$ cat config.mk
export PLATFORM = ihp-sg13g2
export DESIGN_NAME = bcd_to_binary_converter
export DESIGN_NICKNAME = d
export VERILOG_FILES = /design/src/rtl/bcd_to_binary_converter.sv
export SDC_FILE = /design/constraint.sdc
export NUM_CORES = 1
export LEC_CHECK = 0
export ABC_AREA = 1
export BUFFER_PORTS_ARGS = -buffer_cell sg13g2_buf_2
export CORE_MARGIN = 35
export CORE_UTILIZATION = 30
export DETAILED_ROUTE_END_ITERATION = 7
export PLACE_DENSITY_LB_ADDON = 0.2
export SLEW_MARGIN = 5
export SYNTH_ARGS = -nofsm -noshare
export SYNTH_HDL_FRONTEND = slang
export SYNTH_SLANG_ARGS = --single-unit
$ cat constraint.sdc
create_clock -name clk_i -period 1 [get_ports clk_i]
set_clock_uncertainty 0.05 [all_clocks]
set_input_delay 0.1 -clock clk_i [delete_from_list [all_inputs] [get_ports clk_i]]
set_output_delay 0.1 -clock clk_i [all_outputs]
set_load 0.01 [all_outputs]
$ cat src/rtl/bcd_to_binary_converter.sv
// Sequential 10-digit packed-BCD to 32-bit binary converter (reverse double-dabble, one bit per clock).
// Optional macro BCD_CHECK_EN: reject inputs with a digit > 9 in one cycle and flag invalid_o.
module bcd_to_binary_converter (
    input  logic        clk_i,
    input  logic        reset_i,
    input  logic        start_i,
    input  logic [39:0] BCD_i,
    output logic        ready_o,
    output logic        done_o,
    output logic [31:0] binary_o,
    output logic        overflow_o,
    output logic        invalid_o
);

    localparam logic [1:0] IDLE = 2'd0;
    localparam logic [1:0] OP   = 2'd1;
    localparam logic [1:0] DONE = 2'd2;

    logic [1:0]  state;
    logic [39:0] bcd_reg;
    logic [31:0] bin_reg;
    logic [4:0]  bit_cnt;
    logic [71:0] shifted;
    logic [39:0] bcd_next;
    logic [31:0] bin_next;
    logic        digit_bad;

    // One iteration: shift the combined register right, then pull every digit >= 8 back by 3.
    always_comb begin
        shifted  = {bcd_reg, bin_reg} >> 1;
        bin_next = shifted[31:0];
        bcd_next = shifted[71:32];
        for (int k = 0; k < 10; k++) begin
            if (shifted[32 + 4*k + 3]) begin
                bcd_next[4*k +: 4] = shifted[32 + 4*k +: 4] - 4'd3;
            end
        end
    end

`ifdef BCD_CHECK_EN
    always_comb begin
        digit_bad = 1'b0;
        for (int k = 0; k < 10; k++) begin
            if (BCD_i[4*k +: 4] > 4'd9) begin
                digit_bad = 1'b1;
            end
        end
    end
`else
    assign digit_bad = 1'b0;
`endif

    assign ready_o = (state == IDLE);
    assign done_o  = (state == DONE);

    // Results are loaded on the edge that enters DONE so they are valid while done_o is high.
    always_ff @(posedge clk_i) begin
        if (reset_i) begin
            state      <= IDLE;
            bcd_reg    <= '0;
            bin_reg    <= '0;
            bit_cnt    <= '0;
            binary_o   <= '0;
            overflow_o <= 1'b0;
            invalid_o  <= 1'b0;
        end else begin
            case (state)
                IDLE: begin
                    if (start_i) begin
                        bcd_reg <= BCD_i;
                        bin_reg <= '0;
                        bit_cnt <= 5'd31;
                        if (digit_bad) begin
                            state      <= DONE;
                            binary_o   <= '0;
                            overflow_o <= 1'b0;
                            invalid_o  <= 1'b1;
                        end else begin
                            state <= OP;
                        end
                    end
                end
                OP: begin
                    bcd_reg <= bcd_next;
                    bin_reg <= bin_next;
                    bit_cnt <= bit_cnt - 5'd1;
                    if (bit_cnt == 5'd0) begin
                        state      <= DONE;
                        binary_o   <= bin_next;
                        overflow_o <= (bcd_next != 40'd0);
                        invalid_o  <= 1'b0;
                    end
                end
                DONE: begin
                    state <= IDLE;
                end
                default: begin
                    state <= IDLE;
                end
            endcase
        end
    end

endmodule

# After elaboration in Yosys (flattened, before gate mapping)
# Cells that the tools add are included.
[word_totals]
register_bits = 112
output_inout_bits = 36
elab_cells = 45
[op_classes]
add_sub_neg = 10
n_eq_ne = 4
n_mux = 18
n_reduce_logical = 7
[op_table]
columns = ["cell", "count"]
rows = [
  ["$pmux 40 s2", 1],
  ["$pmux 32 s2", 1],
  ["$mux 40", 1],
  ["$reduce_bool 40->1", 1],
  ["$mux 4", 9],
  ["$sub 4x2->4 const B", 9],
  ["$mux 32", 1],
  ["$pmux 5 s2", 1],
  ["$reduce_and 2->1", 3],
  ["$logic_not 5->1", 1],
  ["$mux 5", 1],
  ["$sub 5x1->5 const B", 1],
  ["$mux 2", 2],
  ["$ne 2x2->1 const B", 2],
  ["$pmux 2 s2", 1],
  ["$eq 2x1->1 const B", 1],
  ["$eq 2x2->1 const B", 1],
  ["$logic_not 2->1", 1],
  ["$reduce_bool 2->1", 1],
]

# Logic depth before layout (Yosys ltp)
# Gate-level depths: netlist of the first run.
[logic_depth]
depth_word = 3
ltp_mapped = 9
mapped_depth_nobuf = 7

# Least setup slack after synthesis of the first run
# OpenSTA, ideal clock, no wires.
[synth_timing]
path_kind = "reg2reg"
startpoint = "register state[0]"
endpoint = "register binary_o[10]"
arrival_ns = 0.786
required_time_ns = 0.822
slack_ns = 0.036
stages_incl_launch_ff = 10
path_cell_list = "dfrbpq_1 buf_8 nand2_2 inv_2 nand4_1 buf_4 inv_4 buf_8 nor2_1 nor3_2"
[synth_via]
elab_chain_len = 2
[synth_rtl]
columns = ["item", "line", "text"]
rows = [
  ["start: declaration", "19", "logic [1:0] state;"],
  ["start signal: assignment", "59", "state <= IDLE;"],
  ["start signal: assignment", "74", "state <= DONE;"],
  ["start signal: assignment", "79", "state <= OP;"],
  ["$eq 2x1->1", "67", "case (state)"],
  ["$reduce_and 2->1 (no line)", "-", ""],
  ["end signal: assignment", "89", "binary_o <= bin_next;"],
  ["end: declaration", "10", "output logic [31:0] binary_o,"],
]
# No other way between the ends.
# A chain may end at the register's enable or synchronous reset.

# Worst setup path in the final report of the first run
[layout_timing]
startpoint = "register state[0]"
endpoint = "register bcd_reg[38]"
[layout_via]
elab_chain_len = 3
elab_cells_between_ends = 6
[layout_rtl]
columns = ["item", "line", "text"]
rows = [
  ["$eq 2x1->1 / $logic_not 2->1 (equally long branches)", "67", ""],
  ["$reduce_bool 2->1 (no line) / $ne 2x2->1 (equally long branches)", "-", ""],
  ["$reduce_and 2->1 (no line)", "-", ""],
  ["end signal: assignment", "70", "bcd_reg <= BCD_i;"],
  ["end signal: assignment", "84", "bcd_reg <= bcd_next;"],
  ["end: declaration", "20", "logic [39:0] bcd_reg;"],
]
# Parallel ways exist; a longest one is shown, timed or not.

==> metrics.log, run 1 <==
INFO  metric timing.final.hold_violations = 0
INFO  metric final.setup.worst_slack = -52.0 ps
INFO  metric h-tree-depth = 4
INFO  metric path_delay_family = buffers and inverters
INFO  metric grt_setup_unrepaired = yes
INFO  metric syn-mean-instance-area = 16.3 um2
INFO  metric via_count_of_the_first_global_routing_pass = 5213
INFO  metric synth-seq-cells = 111
INFO  metric fmax = between 0.9 and 1 GHz
INFO  metric io_buffers = 77
INFO  metric cp.arrival = roughly 1200 ps
INFO  metric grt_antenna_before_repair = 0
INFO  metric failing_checks = max-fanout violations, negative setup slack
INFO  metric dp_worst_setup_slack = -64.2 ps
INFO  metric global_route.usage.total = 0.0466
INFO  metric wire_length_after_detailed_routing = ~23000 um
INFO  metric gp_routability_congestion = around 0.5
INFO  metric horiz_die_dim = roughly 250 um
INFO  metric outcome = finished, violations left
INFO  metric share_of_layout_cells_above_drive_strength_1 = 0.267
INFO  metric muxShareOfSynthArea = 0
INFO  metric clock_sink_count = between 100 and 150
INFO  metric crit_path_end_kind = register
INFO  metric wire_length_of_the_first_global_routing_pass = 34800 um
INFO  metric drv_cap = 0
INFO  metric period_share = 1.05
INFO  metric layout-area-overhead-vs-synth = 45.8%
INFO  metric cts.root.buffer_cell = buf_8
INFO  metric worstSetupStartpointType = register
INFO  metric synth_compound_area_frac = 0.169
INFO  metric tritoncts.num_buffers = 17
INFO  metric route.detailed.vias_per_inst = between 5 and 6
INFO  metric largest_register_ff_count = 40
INFO  metric insertion_delay = about 300 ps
INFO  metric tritoncts = built
INFO  metric antenna_violating_nets_post_route = 0
INFO  metric cpPeakStageDelay = roughly 200 ps
INFO  metric wl_per_cell = approximately 24 um
INFO  metric min_period = roughly 1100 ps
INFO  metric critical_path_required = approximately 1100 ps
INFO  metric antenna_cells = 0
INFO  metric yosys_warnings = 1
INFO  metric peakVddDrop = 0.0189 V
INFO  metric clkTransAtPathRegs = around 30 ps
INFO  metric initial_core_util = 0.306
INFO  metric rows = 48
INFO  metric fp.coreArea = 33500 um2
INFO  metric drt_first_pass_iters = 4
INFO  metric cpMaxStageDelayCell = dfrbpq_2
INFO  metric num_vias = approximately 4900
INFO  metric areal_power_density_over_the_cells = roughly 820 nW/um2
INFO  metric timing.hold.worst.class = input pin to register
INFO  metric synthXorXnorAreaFrac = 0.0226
INFO  metric final-max-slew-violation-count = 0
INFO  metric fin_tns_setup = -2520 ps
INFO  metric post_synth_instance_area = roughly 10000 um2
INFO  metric cts_max_path_buffers = 2
INFO  metric design.portCount = 79
INFO  metric max_slew_margin = 0.918
INFO  metric setup_viol = between 80 and 90
INFO  metric hpwl = 17700 um
INFO  metric gr_ovfl_total = 0
INFO  metric number_of_max_fanout_violations_in_the_final_report = 1
INFO  metric die_h = about 250 um
INFO  metric dieArea = ~65000 um2
INFO  metric list_of_cells_traversed_by_the_critical_path = buf_8 -> o21ai_1 -> inv_2 -> buf_16 -> buf_16 -> o21ai_1 -> a21oi_1
INFO  metric grt_max_degree = 17
INFO  metric drc = 0
INFO  metric ys_seq_area_frac = 0.530
INFO  metric leakage = ~1300 nW
INFO  metric synth.distinct_cells = 25
INFO  metric crit_buf_inv = 4
INFO  metric cell_count_after_synthesis = 628
INFO  metric tapCellCount = 0
INFO  metric worst_slew_pin_slew = 206 ps
INFO  metric ws_path_type = register to register
INFO  metric detailedRoute.firstIterationViolations = between 100 and 150
INFO  metric critPathMaxFanout = 8
INFO  metric nets = around 1000
INFO  metric synth_simple_gate_area_share = 0.215
INFO  metric main_combinational_cell_family_by_area_after_synthesis = simple AND/OR/NAND/NOR gates
## report_power, final
group / internal [mW] / switching (mW)
Sequential: 6.42 / 0.180
Clock: 2.40 / 1.28
Combinational: 1.09 / 0.960
Total: 9.91 / 2.42
## synthesized netlist by cell type
| master | count | share of area |
|---|---|---|
| a22oi_1 | 41 | 0.043 |
| nor3_2 | 31 | 0.049 |
| nand4_1 | 1 | 0.0011 |
| nand2_1 | 48 | 0.034 |
| buf_8 | 4 | 0.0092 |
| tiehi | 1 | 0.00071 |
| nor2_1 | 114 | 0.081 |
| inv_4 | 1 | 0.0011 |
| inv_2 | 2 | 0.0014 |
| a21oi_1 | 67 | 0.059 |
| a21o_1 | 6 | 0.0074 |
| nor2b_1 | 2 | 0.0018 |
| nand3_1 | 5 | 0.0044 |
| o21ai_1 | 67 | 0.059 |
| buf_2 | 10 | 0.0088 |
| tielo | 1 | 0.00071 |
| nor2_2 | 19 | 0.020 |
| nor3_1 | 7 | 0.0062 |
| buf_1 | 20 | 0.014 |
| buf_4 | 10 | 0.014 |
| nand2_2 | 1 | 0.0011 |
| inv_1 | 24 | 0.013 |
| xnor2_1 | 16 | 0.023 |
| dfrbpq_1 | 111 | 0.53 |
| nand2b_1 | 19 | 0.017 |
## worst min-delay path: stages
cell	delay [ps]
buf_2	60
nand2b_1	100
nand2_1	50
a21oi_1	50
## logic make-up after synthesis
group | after synthesis
simple gates | 247
compound gates | 181
flops | 111
buf+inv | 71
xor+xnor | 16
other cells | 2
## path summary, 6_finish.rpt
| check | cells after the start | endpoint | startpoint | slack (ps) |
|---|---|---|---|---|
| max reg2reg | 7 | bcd_reg[38] | state[0] | -50 |
| max | 7 | bcd_reg[38] | state[0] | -50 |
| min | 4 | bcd_reg[10] | BCD_i[10] | 40 |
| min reg2reg | 2 | binary_o[1] | binary_o[1] | 260 |
## layout by cell type, fill, tap and decap left out, drive strengths merged
master,n
buf,205
nor2,133
tiehi,111
dfrbpq,111
o21ai,67
a21oi,67
nand2,49
a22oi,41
dlygate4sd3,39
nor3,38
inv,28
nand2b,19
xnor2,16
a21o,6
nand3,5
nor2b,2
nand4,1
tielo,1
## metrics by stage
step	instances	power [mW]	util	area, um2	hold WS, ps
detailed placement	872	8.16	0.367	12300	257
global placement	872	8.16	0.367	12300	255
global route	939	12.8	0.446	15000	26.8
floorplan	738	7.56	-	11100	173
CTS	932	12.2	0.427	14300	13.5
finish	939	12.3	0.446	15000	39.4
## layout make-up
cell class	count	area, um2
clock buffer	17	749
clock inverter	1	5.44
fill	2031	18600
inverter	27	183
multi-input combinational	444	4320
sequential	111	5440
tie	112	813
timing repair buffer	227	3450
## per-layer routing
| metal | vias up | global-route usage | part of all wire | wire, um |
|---|---|---|---|---|
| Metal3 | 31 | 0.0749 | 0.43 | 9690 |
| Metal2 | 2098 | 0.115 | 0.57 | 12900 |
| Metal5 | - | 0 | 0 | 0 |
| Metal4 | 0 | 0 | 0.0090 | 206 |
| Metal1 | 2727 | - | - | - |
## what timing repair did
item | CTS | global route
cloned | 0 | 0
endpoints found under the hold margin | 39 | 0
setup buffers | 3 | 7
endpoints found under the setup margin | 99 | 110
hold buffers | 39 | 0
resized for setup | 67 | 62
pin swaps | 10 | 16
Note: power is estimated with default switching activity, not from simulation.
==> run 2, diff against run 1 <==
--- a/config.mk
+++ b/config.mk
@@ -9,3 +9,3 @@
 export BUFFER_PORTS_ARGS = -buffer_cell sg13g2_buf_2
-export CORE_MARGIN = 35
+export CORE_MARGIN = 24
 export CORE_UTILIZATION = 30
==> constraint.sdc (replaced) <==
create_clock -name clk_i -period 1 [get_ports clk_i]
set_clock_uncertainty 0.05 [all_clocks]
set_input_delay 0.15 -clock clk_i [delete_from_list [all_inputs] [get_ports clk_i]]
set_output_delay 0.15 -clock clk_i [all_outputs]
set_load 0.01 [all_outputs]
==> metrics.log, run 2 (synthesis gave the netlist of run 1 again) <==
INFO  metric max_slew_margin = 0.925 (+0.00734)
INFO  metric gr_ovfl_total = 0 (unchanged)
INFO  metric wire_length_after_detailed_routing = 21600 um (-4.9%)
INFO  metric power.share.sequential = 0.535 (about the same)
INFO  metric hpwl = 16700 um (-5.7%)
INFO  metric largest_register_ff_count = 40 (unchanged)
INFO  metric leakage = 1280 nW (+0.76%)
INFO  metric dp_worst_setup_slack = -95.7 ps (-31.5 ps)
INFO  metric top_layer = Metal4
INFO  metric design.portCount = 79 (unchanged)
INFO  metric global_route.usage.total = 0.0542 (+0.00757)
INFO  metric share_of_layout_cells_above_drive_strength_1 = 0.274 (+0.00652)
INFO  metric multi_input_comb_area = 4270 um2 (-1.1%)
INFO  metric initial_core_util = 0.306 (unchanged)
INFO  metric cp.arrival = 890 ps (-300 ps)
INFO  metric clkTransAtPathRegs = 30 ps (about the same)
INFO  metric route.detailed.vias_per_inst = 5.26 (+1.8%)
INFO  metric grt_setup_unrepaired = yes
INFO  metric sequential_cell_area = 5440 um2 (about the same)
INFO  metric critPathMaxFanout = 3 (-5)
INFO  metric wl_metal4 = 165 um (-20%)
INFO  metric count_of_non_filler_cells_in_the_finished_layout = 913 (-2.8%)
INFO  metric drt_first_pass_iters = 4 (unchanged)
INFO  metric clock_sink_count = 111 (unchanged)
INFO  metric insertion_delay = 300 ps (about the same)
INFO  metric fp.coreArea = 33500 um2 (unchanged)
INFO  metric horiz_die_dim = 233 um (-8.6%)
INFO  metric p_clk_frac = 0.300 (+0.002)
INFO  metric drv_cap = 0 (unchanged)
INFO  metric nFillCells = 2062 (+1.5%)
INFO  metric holdWs = 20.8 ps (-18.6 ps)
INFO  metric min_period = 1090 ps (+40.3 ps)
INFO  metric antenna_cells = 0 (unchanged)
INFO  metric drc = 0 (unchanged)
INFO  metric power_report.internal_total = 9.91 mW (about the same)
INFO  metric tritoncts = built
INFO  metric num_vias = 4805 (-1.1%)
INFO  metric ff_to_ff_setup_slack = -60 ps (about the same)
INFO  metric metal3WireLength = 9570 um (-1.2%)
INFO  metric detailedRoute.firstIterationViolations = 157 (+22%)
INFO  metric peakVddDrop = 0.0136 V (-28%)
INFO  metric utilization = 0.438 (-0.00801)
INFO  metric dp.cells = 872 (unchanged)
INFO  metric critical_path_required = 800 ps (-330 ps)
INFO  metric detailed_place.area = 12400 um2 (+0.47%)
INFO  metric failing_checks = max-fanout violations, negative setup slack
INFO  metric timing.hold.worst.class = input pin to register
INFO  metric fmax = 0.915 GHz (-3.7%)
INFO  metric timing.final.hold_violations = 0 (unchanged)
INFO  metric totalPowerFinal = 12.3 mW (about the same)
INFO  metric metal2_length = 11900 um (-7.5%)
INFO  metric final-max-slew-violation-count = 0 (unchanged)
INFO  metric tapCellCount = 0 (unchanged)
INFO  metric number_of_max_fanout_violations_in_the_final_report = 1 (unchanged)
INFO  metric worst_slew_pin_slew = 188 ps (-18.4 ps)
INFO  metric tritoncts.num_buffers = 17 (unchanged)
INFO  metric switching_share = 0.196 (about the same)
INFO  metric cts.root.buffer_cell = buf_8
INFO  metric crit_path_end_kind = primary output
INFO  metric final_common_cell = tiehi
INFO  metric h-tree-depth = 4 (unchanged)
INFO  metric cts_max_path_buffers = 2 (unchanged)
INFO  metric ws_path_type = register to primary output
INFO  metric wl_per_cell = 23.7 um (-2.2%)
INFO  metric setup_viol = 85 (-4.5%)
INFO  metric total_switching_power = 2.42 mW (about the same)
INFO  metric antenna_violating_nets_post_route = 0 (unchanged)
INFO  metric rows = 48 (unchanged)
INFO  metric worstSetupStartpointType = register
INFO  metric wire_length_of_the_first_global_routing_pass = 33500 um (-3.7%)
INFO  metric stdcell_area = 14700 um2 (-1.8%)
INFO  metric combinational_share_of_power = 0.165 (about the same)
INFO  metric fin_tns_setup = -1900 ps (+624 ps)
INFO  metric final.setup.worst_slack = -92.4 ps (-40.3 ps)
INFO  metric nets = 957 (-2.6%)
INFO  metric grt_max_degree = 17 (unchanged)
INFO  metric via_count_of_the_first_global_routing_pass = 5017 (-3.8%)
INFO  metric dieArea = 54300 um2 (-17%)
INFO  metric die_h = 233 um (-8.6%)
INFO  metric gp_routability_congestion = 0.495 (+1.0%)
INFO  metric areal_power_density_over_the_cells = 839 nW/um2 (+1.9%)
INFO  metric mostFrequentLayoutCells = tiehi (111), dfrbpq_1 (109), nor2_1 (98)
INFO  metric grt_antenna_before_repair = 0 (unchanged)
INFO  metric io_buffers = 77 (unchanged)
INFO  metric layout-area-overhead-vs-synth = 43.1%
INFO  metric outcome = finished, violations left
INFO  metric period_share = 1.09 (+0.0403)
-- run 2: cell count changes in the layout (fill, tap and decap cells not counted), sizes merged --
cell,before,now
dlygate4sd3,39,16
buf,205,202
-- run 2: per-layer routing --
metal   GRT usage  vias to the layer above
Metal1          -                     2678
Metal2      0.133                     2084
Metal3     0.0881                       43
Metal4          0                        0
Metal5          0                        -
-- run 2: cell type report --
class	count	area share
Sequential cell	111	0.370
Tie cell	112	0.0553
Clock buffer	17	0.0510
Timing Repair Buffer	201	0.219
Multi-Input combinational cell	444	0.291
Inverter	27	0.0128
Clock inverter	1	0.000370
-- run 2: what timing repair did --
action | 4_1_cts | 5_1_grt
hold endpoints to repair | 16 | 0
pin swaps | 17 | 10
endpoints found under the setup margin | 99 | 109
gates resized for setup | 85 | 50
setup buffers | 4 | 4
hold buffers | 16 | 0
-- run 2: final timing paths --
path,start,to,depth (start not counted)
min,BCD_i[15],bcd_reg[15],3
min reg2reg,binary_o[24],binary_o[24],2
max reg2reg,bit_cnt[2],binary_o[1],7
max,state[0],done_o,5
-- run 2: power groups by stage --
stage	Sequential (mW)	Clock (mW)	Combinational, mW
after floorplan	6.63	0	0.924
after global placement	6.65	0	1.52
after detailed placement	6.65	0	1.52
after CTS	6.60	3.81	1.80
after global routing	6.63	3.96	2.24
final	6.60	3.70	2.04
-- run 2: worst max-delay path, cell delays in order (launching register included) --
cell and delay [ps]:
dfrbpq_2 200, buf_8 80, buf_8 70, buf_8 70, nor2_2 70, buf_2 100
==> run 3, diff against run 2 <==
Clock period 1 ns to 0.95 ns, I/O delays scaled along.
==> metrics.log, run 3 (synthesis gave the netlist of run 1 again) <==
INFO  metric outcome = finished, violations left
INFO  metric failing_checks = max-fanout violations, negative setup slack
INFO  metric fp.coreArea = 33500 um2 (unchanged)
INFO  metric grt_antenna_before_repair = 0 (unchanged)
INFO  metric count_of_non_filler_cells_in_the_finished_layout = 928 (+1.6%)
INFO  metric worstSetupStartpointType = register
INFO  metric final.setup.worst_slack = -80.5 ps (+11.8 ps)
INFO  metric total_switching_power = 2.50 mW (+3.4%)
INFO  metric worst_slew_pin_slew = 232 ps (+44.8 ps)
INFO  metric largest_register_ff_count = 40 (unchanged)
INFO  metric p_clk_frac = 0.300 (about the same)
INFO  metric tritoncts = built
INFO  metric critical_path_required = 1090 ps (+290 ps)
INFO  metric detailed_place.area = 12500 um2 (+1.1%)
INFO  metric setup_viol = 82 (-3.5%)
INFO  metric tritoncts.num_buffers = 17 (unchanged)
INFO  metric clock_sink_count = 111 (unchanged)
INFO  metric grt_max_degree = 17 (unchanged)
INFO  metric drc = 0 (unchanged)
INFO  metric grt_setup_unrepaired = yes
INFO  metric layout-area-overhead-vs-synth = 41.6%
INFO  metric antenna_violating_nets_post_route = 0 (unchanged)
INFO  metric detailedRoute.firstIterationViolations = 150 (-4.5%)
INFO  metric crit_path_end_kind = register
INFO  metric cp.arrival = 1170 ps (+280 ps)
INFO  metric num_vias = 4827 (+0.46%)
INFO  metric share_of_layout_cells_above_drive_strength_1 = 0.293 (+0.0193)
INFO  metric global_route.usage.total = 0.0535 (-0.000689)
INFO  metric critPathMaxFanout = 7 (+4)
INFO  metric cts_max_path_buffers = 2 (unchanged)
INFO  metric holdWs = 13.6 ps (-7.20 ps)
INFO  metric number_of_max_fanout_violations_in_the_final_report = 1 (unchanged)
INFO  metric tapCellCount = 0 (unchanged)
INFO  metric dp.cells = 875 (+0.34%)
INFO  metric period_share = 1.08
INFO  metric h-tree-depth = 4 (unchanged)
INFO  metric rows = 48 (unchanged)
INFO  metric dieArea = 54300 um2 (unchanged)
INFO  metric leakage = 1280 nW (-0.23%)
INFO  metric drt_first_pass_iters = 4 (unchanged)
INFO  metric cts.root.buffer_cell = buf_8
INFO  metric final-max-slew-violation-count = 0 (unchanged)
INFO  metric insertion_delay = 300 ps (about the same)
INFO  metric wire_length_after_detailed_routing = 21400 um (-1.1%)
INFO  metric via_count_of_the_first_global_routing_pass = 5188 (+3.4%)
INFO  metric io_buffers = 77 (unchanged)
INFO  metric stdcell_area = 14500 um2 (-1.1%)
INFO  metric mostFrequentLayoutCells = tiehi (111), dfrbpq_1 (107), buf_2 (90)
INFO  metric power_report.internal_total = 10.3 mW (+4.3%)
INFO  metric nets = 972 (+1.6%)
INFO  metric dp_worst_setup_slack = -131 ps (-34.8 ps)
INFO  metric totalPowerFinal = 12.8 mW (+4.2%)
INFO  metric final_common_cell = tiehi
INFO  metric initial_core_util = 0.306 (unchanged)
INFO  metric wire_length_of_the_first_global_routing_pass = 33600 um (+0.30%)
INFO  metric antenna_cells = 0 (unchanged)
INFO  metric nFillCells = 2101 (+1.9%)
INFO  metric design.portCount = 79 (unchanged)
INFO  metric utilization = 0.433 (-0.00482)
INFO  metric timing.hold.worst.class = input pin to register
INFO  metric peakVddDrop = 0.0142 V (+5.0%)
INFO  metric horiz_die_dim = 233 um (unchanged)
INFO  metric route.detailed.vias_per_inst = 5.20 (-1.2%)
INFO  metric min_period = 1030 ps
INFO  metric timing.final.hold_violations = 0 (unchanged)
INFO  metric fin_tns_setup = -3460 ps (-1560 ps)
INFO  metric max_slew_margin = 0.907 (-0.0179)
INFO  metric switching_share = 0.195 (-0.00143)
INFO  metric areal_power_density_over_the_cells = 884 nW/um2 (+5.3%)
INFO  metric power.share.sequential = 0.540 (+0.005)
INFO  metric drv_cap = 0 (unchanged)
INFO  metric hpwl = 16800 um (+0.61%)
INFO  metric combinational_share_of_power = 0.160 (-0.005)
INFO  metric die_h = 233 um (unchanged)
INFO  metric fmax = about 0.97 GHz
INFO  metric wl_per_cell = 23.1 um (-2.7%)
INFO  metric gr_ovfl_total = 0 (unchanged)
INFO  metric ws_path_type = register to register
INFO  metric clkTransAtPathRegs = 30 ps (about the same)
INFO  metric gp_routability_congestion = 0.496 (+0.16%)
run 3: cell types whose count changed in the layout (fill, tap and decap cells not counted), moves of 2 or more:
cell / change
nor2_1: -28
nor2_2: +28
buf_1: +23
buf_16: -10
buf_4: +5
buf_2: -3
buf_8: -2
dfrbpq_1: -2
dfrbpq_2: +2
dlygate4sd3_1: +2
nand2_1: -2
nand2_2: +2
run 3: worst paths after layout:
kind              depth (start not counted)         from  slack, ps     endpoint
setup / recovery                          7   bit_cnt[0]        -80  binary_o[1]
hold / removal                            3    BCD_i[13]         10  bcd_reg[13]
setup reg to reg                          7   bit_cnt[0]        -80  binary_o[1]
hold reg to reg                           2  binary_o[2]        260  binary_o[2]
run 3: routing by layer:
metal	routed length [um]	GRT usage	share of wire	vias up
Metal1	-	-	-	2715
Metal2	11600	0.129	0.54	2069
Metal3	9550	0.0891	0.45	43
Metal4	219	0	0.010	0
Metal5	0	0	0	-
run 3: timing repair:
item,CTS,global route
endpoints found under the setup margin,107,113
resized for setup,79,41
setup buffers,13,7
gates cloned,0,0
hold buffers,15,3
pin swaps,5,16
hold endpoints to repair,15,3
run 3: cell type report:
cell class,count,area [um2],area share
sequential,111,5450,0.375
multi-input combinational,444,4390,0.302
timing repair buffer,216,2960,0.204
tie,112,813,0.0559
clock buffer,17,749,0.0516
inverter,27,169,0.0116
clock inverter,1,5.44,0.000375
run 3: critical path, cell delays in order (launching register included):
cell and delay [ps]:
dfrbpq_2 180, nor3_2 100, nand4_1 160, buf_4 150
buf_2 90, buf_8 80, nor2_2 60, nor3_2 40
run 3: power by group through the flow:
stage               clock, mW  combinational (mW)  sequential (mW)
floorplan                   0               0.972             6.98
global placement            0                1.67             6.99
detailed placement          0                1.67             6.99
CTS                      3.97                1.92             6.94
global route             4.12                2.28             6.97
finish                   3.85                2.05             6.94
